--- src/rtl/writer_13.sv ---
// writer_13: serial bit-stream writer, parallel word in over valid/ready, MSB-first out on w.
// Optional even-parity trailer bit when WRITER_PARITY_EN is defined.
`default_nettype none

module writer_13 #(
   parameter int   WIDTH    = 8,
   parameter int   GAP      = 1,
   parameter logic IDLE_BIT = 1'b0
) (
   input  logic             clk,
   input  logic             resetn,
   input  logic [WIDTH-1:0] data_in,
   input  logic             load_valid,
   output logic             load_ready,
   output logic             w,
   output logic             busy,
   output logic             done
);

   localparam int                 c_cnt_w    = $clog2(WIDTH + 1);
   localparam logic [c_cnt_w-1:0] c_cnt_load = c_cnt_w'(WIDTH - 1);
   localparam logic [3:0]         c_gap_load = (GAP > 0) ? 4'(GAP - 1) : 4'd0;
   localparam bit                 c_has_gap  = (GAP > 0);

   typedef enum logic [1:0] {
      S_IDLE   = 2'd0,
      S_SHIFT  = 2'd1,
`ifdef WRITER_PARITY_EN
      S_PARITY = 2'd3,
`endif
      S_GAP    = 2'd2
   } t_state;

   t_state             r_state, w_state_nxt;
   logic [WIDTH-1:0]   r_sh, w_sh_nxt;
   logic [c_cnt_w-1:0] r_cnt, w_cnt_nxt;
   logic [3:0]         r_gap, w_gap_nxt;
   logic               r_w, w_w_nxt;
   logic               r_busy, w_busy_nxt;
   logic               r_done, w_done_nxt;
   logic               r_ready, w_ready_nxt;
`ifdef WRITER_PARITY_EN
   logic               r_par, w_par_nxt;
`endif

   always_ff @(posedge clk or negedge resetn) begin
      if (!resetn) begin
         r_state <= S_IDLE;
         r_sh    <= '0;
         r_cnt   <= '0;
         r_gap   <= '0;
         r_w     <= IDLE_BIT;
         r_busy  <= 1'b0;
         r_done  <= 1'b0;
         r_ready <= 1'b0;
`ifdef WRITER_PARITY_EN
         r_par   <= 1'b0;
`endif
      end else begin
         r_state <= w_state_nxt;
         r_sh    <= w_sh_nxt;
         r_cnt   <= w_cnt_nxt;
         r_gap   <= w_gap_nxt;
         r_w     <= w_w_nxt;
         r_busy  <= w_busy_nxt;
         r_done  <= w_done_nxt;
         r_ready <= w_ready_nxt;
`ifdef WRITER_PARITY_EN
         r_par   <= w_par_nxt;
`endif
      end
   end

   // Every output is computed one cycle ahead so the ports come straight from flops.
   always_comb begin
      w_state_nxt = r_state;
      w_sh_nxt    = r_sh;
      w_cnt_nxt   = r_cnt;
      w_gap_nxt   = r_gap;
      w_w_nxt     = IDLE_BIT;
      w_busy_nxt  = 1'b0;
      w_done_nxt  = 1'b0;
      w_ready_nxt = 1'b0;
`ifdef WRITER_PARITY_EN
      w_par_nxt   = r_par;
`endif
      case (r_state)
         S_IDLE: begin
            w_ready_nxt = 1'b1;
            if (load_valid && r_ready) begin
               w_state_nxt = S_SHIFT;
               w_sh_nxt    = data_in << 1;
               w_cnt_nxt   = c_cnt_load;
               w_w_nxt     = data_in[WIDTH-1];
               w_busy_nxt  = 1'b1;
               w_ready_nxt = 1'b0;
`ifdef WRITER_PARITY_EN
               w_par_nxt   = ^data_in;
`endif
            end
         end
         S_SHIFT: begin
            if (r_cnt == '0) begin
`ifdef WRITER_PARITY_EN
               w_state_nxt = S_PARITY;
               w_w_nxt     = r_par;
               w_busy_nxt  = 1'b1;
`else
               w_done_nxt = 1'b1;
               if (c_has_gap) begin
                  w_state_nxt = S_GAP;
                  w_gap_nxt   = c_gap_load;
               end else begin
                  w_state_nxt = S_IDLE;
                  w_ready_nxt = 1'b1;
               end
`endif
            end else begin
               w_cnt_nxt  = r_cnt - c_cnt_w'(1);
               w_w_nxt    = r_sh[WIDTH-1];
               w_sh_nxt   = r_sh << 1;
               w_busy_nxt = 1'b1;
            end
         end
`ifdef WRITER_PARITY_EN
         S_PARITY: begin
            w_done_nxt = 1'b1;
            if (c_has_gap) begin
               w_state_nxt = S_GAP;
               w_gap_nxt   = c_gap_load;
            end else begin
               w_state_nxt = S_IDLE;
               w_ready_nxt = 1'b1;
            end
         end
`endif
         S_GAP: begin
            // The done cycle is the first of the GAP idle cycles.
            if (r_gap == 4'd0) begin
               w_state_nxt = S_IDLE;
               w_ready_nxt = 1'b1;
            end else begin
               w_gap_nxt = r_gap - 4'd1;
            end
         end
         default: w_state_nxt = S_IDLE;
      endcase
   end

   assign load_ready = r_ready;
   assign w          = r_w;
   assign busy       = r_busy;
   assign done       = r_done;

endmodule

`default_nettype wire

--- config.mk ---
export PLATFORM = ihp-sg13g2
export DESIGN_NAME = writer_13
export DESIGN_NICKNAME = d
export VERILOG_FILES = /design/src/rtl/writer_13.sv
export SDC_FILE = /design/constraint.sdc
export NUM_CORES = 1
export LEC_CHECK = 0
export BUFFER_PORTS_ARGS = -buffer_cell sg13g2_buf_2
export CAP_MARGIN = 0
export CORE_AREA = 17 17 80 83
export CTS_BUF_LIST = sg13g2_buf_2
export DETAILED_ROUTE_END_ITERATION = 12
export DIE_AREA = 0 0 97 100
export PLACE_DENSITY = 0.64
export REMOVE_ABC_BUFFERS = 1
export SLEW_MARGIN = 20
export SYNTH_ARGS = -nofsm -noshare
export SYNTH_HDL_FRONTEND = slang
export SYNTH_SLANG_ARGS = --single-unit
--- constraint.sdc ---
create_clock -name clk -period 2.5 [get_ports clk]
set_input_delay 0 -clock clk [delete_from_list [all_inputs] [get_ports clk]]
set_output_delay 0 -clock clk [all_outputs]
set_load 0.005 [all_outputs]
==> results.json, run 1 <==
{
  "synth_sequential_area_ratio": 0.601,
  "clock_sinks": 21,
  "drv_fanout": 0,
  "power.density_mw_per_mm2": 555,
  "drt_first_pass_iters": 4,
  "drc_errors": 0,
  "start_kind": "register",
  "ys_ff_latch": 21,
  "crit_start": "r_cnt[0]$_DFFE_PN0P_",
  "hold_start": "load_valid",
  "root_buffer": "buf_2",
  "dp_slack_ns": 1.36,
  "timing.rr.end": "r_cnt[0]$_DFFE_PN0P_",
  "vias_per_cell": 5.99,
  "htreeDepth": 2,
  "slew_viol_final": 0,
  "netlist_area_mm2": 0.00171,
  "fillers": 220,
  "antenna_found_initial": 0,
  "hold_violations": 0,
  "dpl.hpwl_mm": 1.84,
  "core_area_mm2": 0.00377,
  "status": "complete, no violations",
  "path_clk_slew_ns": 0.07,
  "drv_cap": 0,
  "worstSetupPathType": "reg2reg",
  "start_util": 0.454,
  "drtIter0Drc": 66,
  "nWellTaps": 0,
  "cts_setup_buffers": 0,
  "dieWidth_um": 97,
  "r2r_cells": 4,
  "fin_util": 0.516,
  "post_dp_cell_area_mm2": 0.00185,
  "layout_setup_ws_ns": 1.34,
  "grt_max_degree": 9,
  "clockBufferDepth": 2,
  "r2r-start": "r_cnt[0]$_DFFE_PN0P_",
  "first_global_vias": 689,
  "dr_wl_metal4_um": 9,
  "cts_made_buffers": 5,
  "fin_area_mm2": 0.00195,
  "finalSetupTns_ns": 0,
  "drive_gt1_frac": 0.222,
  "rsz0062_at_grt": "no",
  "dieArea_mm2": 0.00970,
  "finalCritPeriodShare": 0.464,
  "final_nets": 118,
  "port_buffers": 14,
  "dr.max_layer_used": "Metal4",
  "ys_warn_count": 1,
  "syn_to_final_growth_pct": 13.8,
  "rows": 16,
  "drt-total-wl_mm": 2.52,
  "synth_cell_types": 22,
  "hold_path.class": "in2reg",
  "cp.arrival_ns": 1.25,
  "whs_endpoint": "load_ready$_DFF_PN0_",
  "drt-wirelength-per-cell_um": 23.3,
  "final_cell_mix": "dfrbpq_1, buf_2, mux2_1, o21ai_1, inv_1",
  "gp_congestion": 0.459,
  "critPathCaptureType": "register",
  "skew_ns": 0.00815,
  "min_path_cells": 4,
  "tightest_slew_ns": 0.304,
  "track_usage": 0.0429,
  "relSlewSlack": 0.879,
  "avgSynthCellArea_um2": 20.9,
  "vdd_drop_max_mv": 2.55,
  "n_antenna_cell": 0,
  "vias": 647,
  "die_y_um": 100,
  "fmax_ghz": 0.862,
  "total_leakage_power_nw": 123,
  "insertion_delay_ns": 0.20,
  "io_pins": 15,
  "ant_nets": 0,
  "metal3_length_mm": 1.17,
  "rrSetupSlack_ns": 1.34,
  "cts_tree": "built",
  "overflow": 0,
  "crit_fanout": 8,
  "wl_metal2_mm": 1.34,
  "fin_crit_ns": 1.16,
  "setup_violations": 0,
  "layout_commonest_cell": "dfrbpq_1",
  "required_ns": 2.59,
  "synth_cells": 82,
  "grt_pass1_wl_mm": 4.23
}
## sequential cells by signal, summed over array words and instances (netlist names)
name / count
r_sh: 7
r_cnt: 4
r_gap: 4
r_state: 2
busy: 1
done: 1
load_ready: 1
w: 1
## critical path, cell delays in order, from the launching register on
cell and delay, ns:
dfrbpq_1 0.22, or3_1 0.18, o21ai_1 0.23, nand2_2 0.23, mux2_2 0.19
## Yosys cell counts (all sizes together)
cell type   n  area share
nor3        1      0.0053
nor2        3       0.013
buf         2      0.0085
inv         5       0.016
nand2       4       0.019
mux2       14        0.15
nor4        2       0.013
xnor2       1      0.0085
nand2b      4       0.021
or2         3       0.018
a221oi      1      0.0085
a21oi       2       0.011
nand3       4       0.021
dfrbpq     21        0.60
o21ai       9       0.048
or3         3       0.023
nor2b       2       0.011
a22oi       1      0.0063
## metal layers
metal	up-vias	track usage
Metal5	-	0
Metal4	0	0
Metal2	290	0.106
Metal1	353	-
Metal3	4	0.0706
## repair_timing
item,CTS,global route
endpoints found under the hold margin,2,0
gates resized for setup,0,0
hold buffers,2,0
## worst max-delay path by stage
stage                                 to  slack, ns  cells past startpoint
floorplan            r_sh[2]$_DFFE_PN0P_       1.32                      4
global placement    r_cnt[0]$_DFFE_PN0P_       1.36                      4
detailed placement  r_cnt[0]$_DFFE_PN0P_       1.36                      4
CTS                 r_cnt[0]$_DFFE_PN0P_       1.35                      4
global route         r_sh[3]$_DFFE_PN0P_       1.22                      4
finish              r_cnt[0]$_DFFE_PN0P_       1.34                      4
## through the flow
stage	hold WS, ns	total power, W	std cells
floorplan	0.0970	0.000895	80
global placement	0.188	0.000967	98
detailed placement	0.183	0.000973	98
CTS	0.0203	0.00109	108
global route	0.0157	0.00115	108
finish	0.0264	0.00108	108
## cells by family (layout without fill, tap and decap cells)
logic type                after synthesis  in the layout  share of synthesized area
and+or+nand+nor                        26             26                      0.144
DFF                                    21             21                      0.601
muxes                                  14             14                      0.149
AOI/OAI and AO/OA                      13             13                     0.0731
buffers and inverters                   7             33                     0.0244
xor gates and xnor gates                1              1                    0.00847
## area by class of cell
class | count | area [µm²] | share of cell area
multi-input cells | 54 | 642 | 0.330
repair buffers | 20 | 189 | 0.0968
flip-flops and latches | 21 | 1030 | 0.528
clock buffers | 5 | 45.4 | 0.0233
clock inverters | 3 | 16.3 | 0.00838
inverters | 5 | 27.2 | 0.0140
## where the power goes
| part | switching [W] | total [W] | internal (W) |
|---|---|---|---|
| combinational | 0.000120 | 0.000300 | 0.000180 |
| sequential | 0.0000436 | 0.000662 | 0.000619 |
| clock | 0.0000746 | 0.000118 | 0.0000436 |
Note: power is estimated with default switching activity, not from simulation.
==> run 2, diff against run 1 <==
ABC_AREA = 1   (was unset)
PLACE_DENSITY = 0.71   (was 0.64)
clock period = 0.95 ns   (was 2.5 ns; I/O delays follow)
==> run 2 against run 1 <==
Net effect:
- cell area is 13% higher
- first-iteration DRC count is 62% lower
- wire length is 18% higher
- die area stayed put
- register-to-register slack worse by 1.3 ns
- sequential share of layout area is 5.8 points lower
- synthesized cell count is 56% higher
- sequential power grew to 2.6 times the previous value
- sequential cell count stayed put
- clock skew is 0.0012 ns higher
- combinational power grew to 3.0 times the previous value
- largest cell class unchanged
==> results.json, run 2 <==
{
  "whs_endpoint": "load_ready$_DFF_PN0_",
  "synth_top_area_frac": 0.547,
  "start_kind": "register",
  "r2r_cells": 7,
  "avgSynthCellArea_um2": 14.7,
  "worstSetupPathType": "reg2reg",
  "clock_sinks": 21,
  "fin_util": 0.582,
  "hold_path.class": "in2reg",
  "dpl.hpwl_mm": 2.20,
  "synthFlopType": "dfrbpq_1",
  "required_ns": 1.03,
  "core_area_mm2": 0.00377,
  "critPathCaptureType": "register",
  "insertion_delay_ns": 0.20,
  "drtIter0Drc": 25,
  "start_util": 0.498,
  "timing.rr.end": "r_sh[5]$_DFFE_PN0P_",
  "dieWidth_um": 97,
  "drv_fanout": 0,
  "relSlewSlack": 0.910,
  "hold_violations": 0,
  "status": "complete, no violations",
  "skew_ns": 0.00931,
  "rrSetupSlack_ns": 0.05,
  "synth_common_cells": "nand2_1, dfrbpq_1, nand3_1, inv_1, o21ai_1",
  "track_usage": 0.0459,
  "io_pins": 15,
  "vdd_drop_max_mv": 18.4,
  "syn_to_final_growth_pct": 16.8,
  "largest-register": "r_sh",
  "first_global_vias": 831,
  "ys_ff_latch": 21,
  "min_path_cells": 4,
  "synth_cells": 128,
  "rsz0062_at_grt": "yes",
  "vias_per_cell": 5.28,
  "synth_sequential_area_ratio": 0.547,
  "total_leakage_power_nw": 106,
  "port_buffers": 14,
  "cts_tree": "built",
  "netlist_area_mm2": 0.00188,
  "ant_nets": 0,
  "r2r-start": "r_state[0]$_DFFE_PN0P_",
  "cp.arrival_ns": 0.98,
  "yosysTopAreaCell": "dfrbpq_1",
  "crit_fanout": 8,
  "drt-total-wl_mm": 2.97,
  "grt_max_degree": 9,
  "final_cell_mix": "nand2_1, nand3_1, inv_1, buf_2, dfrbpq_1",
  "slew_viol_final": 0,
  "dieArea_mm2": 0.00970,
  "tightest_slew_ns": 0.226,
  "drt-wirelength-per-cell_um": 18.3,
  "layout_commonest_cell": "nand2_1",
  "vias": 855,
  "nWellTaps": 0,
  "ys_warn_count": 1,
  "die_y_um": 100,
  "drive_gt1_frac": 0.179,
  "synthTopCellsByArea": "dfrbpq_1, nand2_1, nand3_1, inv_1, o21ai_1",
  "fin_crit_ns": 0.898,
  "hold_start": "load_valid",
  "clockBufferDepth": 2,
  "path_clk_slew_ns": 0.07,
  "finalCritPeriodShare": 0.945,
  "synth_cell_types": 16,
  "largest_reg_flops": 7,
  "root_buffer": "buf_2",
  "final_nets": 172,
  "antenna_found_initial": 0,
  "htreeDepth": 2,
  "grt_pass1_wl_mm": 4.59,
  "drt_first_pass_iters": 4,
  "cts_made_buffers": 5,
  "overflow": 0,
  "power.density_mw_per_mm2": 1350,
  "power_w": 0.00297,
  "gp_congestion": 0.455,
  "fmax_ghz": 1.11,
  "rows": 16,
  "setup_violations": 0,
  "yosysMostFrequentCell": "nand2_1",
  "drv_cap": 0,
  "reg_top3": "r_sh (7), r_cnt (4), r_gap (4)",
  "drc_errors": 0,
  "n_antenna_cell": 0
}
-- run 2: changes by cell type after synthesis, sizes merged, moves of 3 or more --
| cell | previous run | this run |
|---|---|---|
| nand2 | 4 | 44 |
| nand3 | 4 | 21 |
| mux2 | 14 | 0 |
| inv | 5 | 18 |
| or2 | 3 | 0 |
| or3 | 3 | 0 |
-- run 2: critical path, cell delays in order, from the launching register on --
cell and delay [ns]:
dfrbpq_1 0.22, inv_4 0.04, nor2_2 0.15, buf_4 0.16, nand2_1 0.06, o21ai_1 0.05, nand2_1 0.07, nand2_1 0.03
-- run 2: per-stage QoR --
stage          area, µm²  setup slack, ns  instances  TNS [ns]  hold WS (ns)
2_1_floorplan       1840           -0.127        124     -1.28        0.0970
3_3_place_gp        2070           0.0684        150         0         0.172
3_5_place_dp        2070           0.0707        150         0         0.176
4_1_cts             2170           0.0421        160         0        0.0100
5_1_grt             2200          -0.0387        162    -0.162       0.00781
6_report            2200           0.0520        162         0        0.0132
-- run 2: kinds of logic after synthesis --
| family | synth area share |
|---|---|
| compound gates | 0.0386 |
| xor+xnor | 0.0154 |
| buf+inv | 0.0763 |
| flops | 0.547 |
| simple gates | 0.322 |
-- run 2: how the worst max path moves through the flow --
| stage | start | endpoint | slack (ns) | cells past startpoint |
|---|---|---|---|---|
| after floorplan | r_state[1]$_DFFE_PN0P_ | r_cnt[0]$_DFFE_PN0P_ | -0.13 | 5 |
| after global placement | r_state[1]$_DFFE_PN0P_ | r_sh[1]$_DFFE_PN0P_ | 0.07 | 5 |
| after detailed placement | r_state[0]$_DFFE_PN0P_ | r_sh[5]$_DFFE_PN0P_ | 0.07 | 7 |
| after CTS | r_state[0]$_DFFE_PN0P_ | r_sh[5]$_DFFE_PN0P_ | 0.04 | 7 |
| after global routing | r_state[0]$_DFFE_PN0P_ | r_gap[0]$_DFFE_PN0P_ | -0.04 | 6 |
| final | r_state[0]$_DFFE_PN0P_ | r_sh[5]$_DFFE_PN0P_ | 0.05 | 7 |
-- run 2: layout make-up --
type                    instances  area, µm²
repair buffers                 30        287
clock buffers                   5       45.4
fillers                       220       1580
multi-input cells              85        711
inverters                      18        103
flip-flops and latches         21       1030
clock inverters                 3       16.3
-- run 2: power breakdown --
group          internal (W)  switching [W]
clock              0.000115       0.000195
combinational      0.000409       0.000504
sequential          0.00163       0.000118
-- run 2: routing by layer --
layer | track usage | vias up | wire length [µm] | share of wire
Metal3 | 0.0786 | 18 | 1250 | 0.42
Metal2 | 0.109 | 355 | 1650 | 0.56
Metal4 | 0 | 0 | 66 | 0.022
Metal1 | - | 482 | - | -
Metal5 | 0 | - | 0 | 0
-- run 2: repair_timing --
action,in CTS,in global routing
endpoints found under the hold margin,2,0
hold buffers,2,0
gates resized for setup,0,4
setup endpoints to repair,0,8
setup buffers,0,2
==> run 3, diff against run 2 <==
CORE_AREA = 18 18 81 84   (was 17 17 80 83)
DIE_AREA = 0 0 99 102   (was 0 0 97 100)
==> run 3 against run 2 <==
Net effect:
- critical path depth is the same
- combinational power grew 12%
- wire length grew 2.8%
- non-clock buffer count grew 5
- cell area grew 2.3%
- highest routed layer unchanged
==> results.json, run 3 (synthesis results as in run 2) <==
{
  "cts_tree": "built",
  "largest-register": "r_sh",
  "dieWidth_um": 99,
  "critPathBufInv": 1,
  "path_clk_slew_ns": 0.07,
  "ant_nets": 0,
  "overflow": 0,
  "drt_first_pass_iters": 4,
  "cts_made_buffers": 5,
  "drv_cap": 0,
  "rows": 17,
  "path_cells": "nor2_1, nand3_1, nand2_2, nand2_2, buf_4, nand2_1, nand2_1",
  "hold_violations": 0,
  "first_global_vias": 893,
  "n_antenna_cell": 0,
  "rrSetupSlack_ns": 0.05,
  "timing.rr.end": "r_cnt[2]$_DFFE_PN0P_",
  "fmax_ghz": 1.11,
  "slowest_delay_ns": 0.21,
  "dpl.hpwl_mm": 2.29,
  "core_area_mm2": 0.00401,
  "start_kind": "register",
  "clockBufferDepth": 2,
  "seq_area_mm2": 0.00103,
  "r2r-start": "r_cnt[1]$_DFFE_PN0P_",
  "reg_top3": "r_sh (7), r_cnt (4), r_gap (4)",
  "wl_metal2_mm": 1.63,
  "clock_sinks": 21,
  "final_nets": 177,
  "finalCritPeriodShare": 0.952,
  "vias": 916,
  "required_ns": 1.03,
  "post_dp_cell_area_mm2": 0.00208,
  "vias_per_cell": 5.49,
  "setup_violations": 0,
  "drt-total-wl_mm": 3.05,
  "power.density_mw_per_mm2": 1360,
  "multi_input_area_um2": 711,
  "crit_fanout": 4,
  "syn_to_final_growth_pct": 19.5,
  "antenna_found_initial": 0,
  "cp_num_cells": 7,
  "insertion_delay_ns": 0.20,
  "io_pins": 15,
  "cp.arrival_ns": 0.98,
  "gp_congestion": 0.480,
  "critPathCaptureType": "register",
  "drive_gt1_frac": 0.186,
  "tightest_slew_ns": 0.176,
  "whs_ns": 0.0355,
  "largest_reg_flops": 7,
  "fin_area_mm2": 0.00225,
  "drt-wirelength-per-cell_um": 18.3,
  "dr_wl_metal4_um": 55,
  "relSlewSlack": 0.930,
  "total_leakage_power_nw": 121,
  "status": "complete, no violations",
  "port_buffers": 14,
  "worstSetupPathType": "reg2reg",
  "cpMaxStageDelayCell": "dfrbpq_2",
  "grt_pass1_wl_mm": 4.94,
  "drv_fanout": 0,
  "crit_end": "r_cnt[2]$_DFFE_PN0P_",
  "hold_path.class": "in2async",
  "root_buffer": "buf_2",
  "htreeDepth": 2,
  "drc_errors": 0,
  "fin_crit_ns": 0.905,
  "track_usage": 0.0444,
  "slew_viol_final": 0,
  "die_y_um": 102,
  "drtIter0Drc": 49,
  "skew_ns": 0.0110,
  "dp_slack_ns": 0.0252,
  "critPathTopFamily": "simple AND/OR/NAND/NOR gates",
  "dieArea_mm2": 0.0101,
  "nWellTaps": 0,
  "crit_start": "r_cnt[1]$_DFFE_PN0P_",
  "final_cell_mix": "nand2_1, nand3_1, buf_2, inv_1, dfrbpq_1",
  "grt_max_degree": 9,
  "fillers": 234,
  "start_util": 0.469,
  "metal3_length_mm": 1.37,
  "layout_setup_ws_ns": 0.0453,
  "r2r_cells": 7,
  "vdd_drop_max_mv": 25.6,
  "layout_commonest_cell": "nand2_1"
}
## run 3: changes by cell type in the layout (fill, tap and decap cells not counted), sizes merged
cell | previous run | this run
buf | 33 | 38
## run 3: metal layers
metal,share of wire,track usage,vias to the layer above
Metal1,-,-,497
Metal2,0.53,0.107,406
Metal3,0.45,0.0728,13
Metal4,0.018,0.00141,0
Metal5,0,0,-
## run 3: power by group
part,total [W],internal [W],switching (W)
Combinational,0.00102,0.000470,0.000547
Sequential,0.00173,0.00162,0.000104
Clock,0.000305,0.000115,0.000191
## run 3: final cells by class
| class | count | area share |
|---|---|---|
| Clock inverter | 3 | 0.00727 |
| Multi-Input combinational cell | 85 | 0.317 |
| Inverter | 18 | 0.0460 |
| Sequential cell | 21 | 0.459 |
| Timing Repair Buffer | 35 | 0.151 |
| Clock buffer | 5 | 0.0202 |
## run 3: per-stage QoR
step / cells / util / TNS, ns / power [W]
floorplan: 124 / - / -1.28 / 0.00226
global placement: 152 / 0.520 / 0 / 0.00262
detailed placement: 152 / 0.520 / 0 / 0.00265
CTS: 162 / 0.543 / 0 / 0.00295
global route: 167 / 0.560 / -0.139 / 0.00324
finish: 167 / 0.560 / 0 / 0.00305
## run 3: how the worst min path moves through the flow
| stage | from | endpoint | slack, ns | depth (start not counted) |
|---|---|---|---|---|
| after floorplan | resetn | busy$_DFF_PN0_ | 0.1 | 0 |
| after global routing | resetn | r_cnt[0]$_DFFE_PN0P_ | 0.02 | 1 |
| after detailed placement | data_in[0] | r_sh[1]$_DFFE_PN0P_ | 0.18 | 3 |
| after global placement | data_in[0] | r_sh[1]$_DFFE_PN0P_ | 0.17 | 3 |
| after CTS | load_valid | load_ready$_DFF_PN0_ | 0.03 | 4 |
| final | resetn | r_cnt[0]$_DFFE_PN0P_ | 0.04 | 1 |
## run 3: timing repair
| item | in CTS | in global routing |
|---|---|---|
| setup endpoints to repair | 0 | 16 |
| gates resized for setup | 0 | 7 |
| hold buffers | 2 | 0 |
| endpoints found under the hold margin | 2 | 0 |
| setup buffers | 0 | 5 |
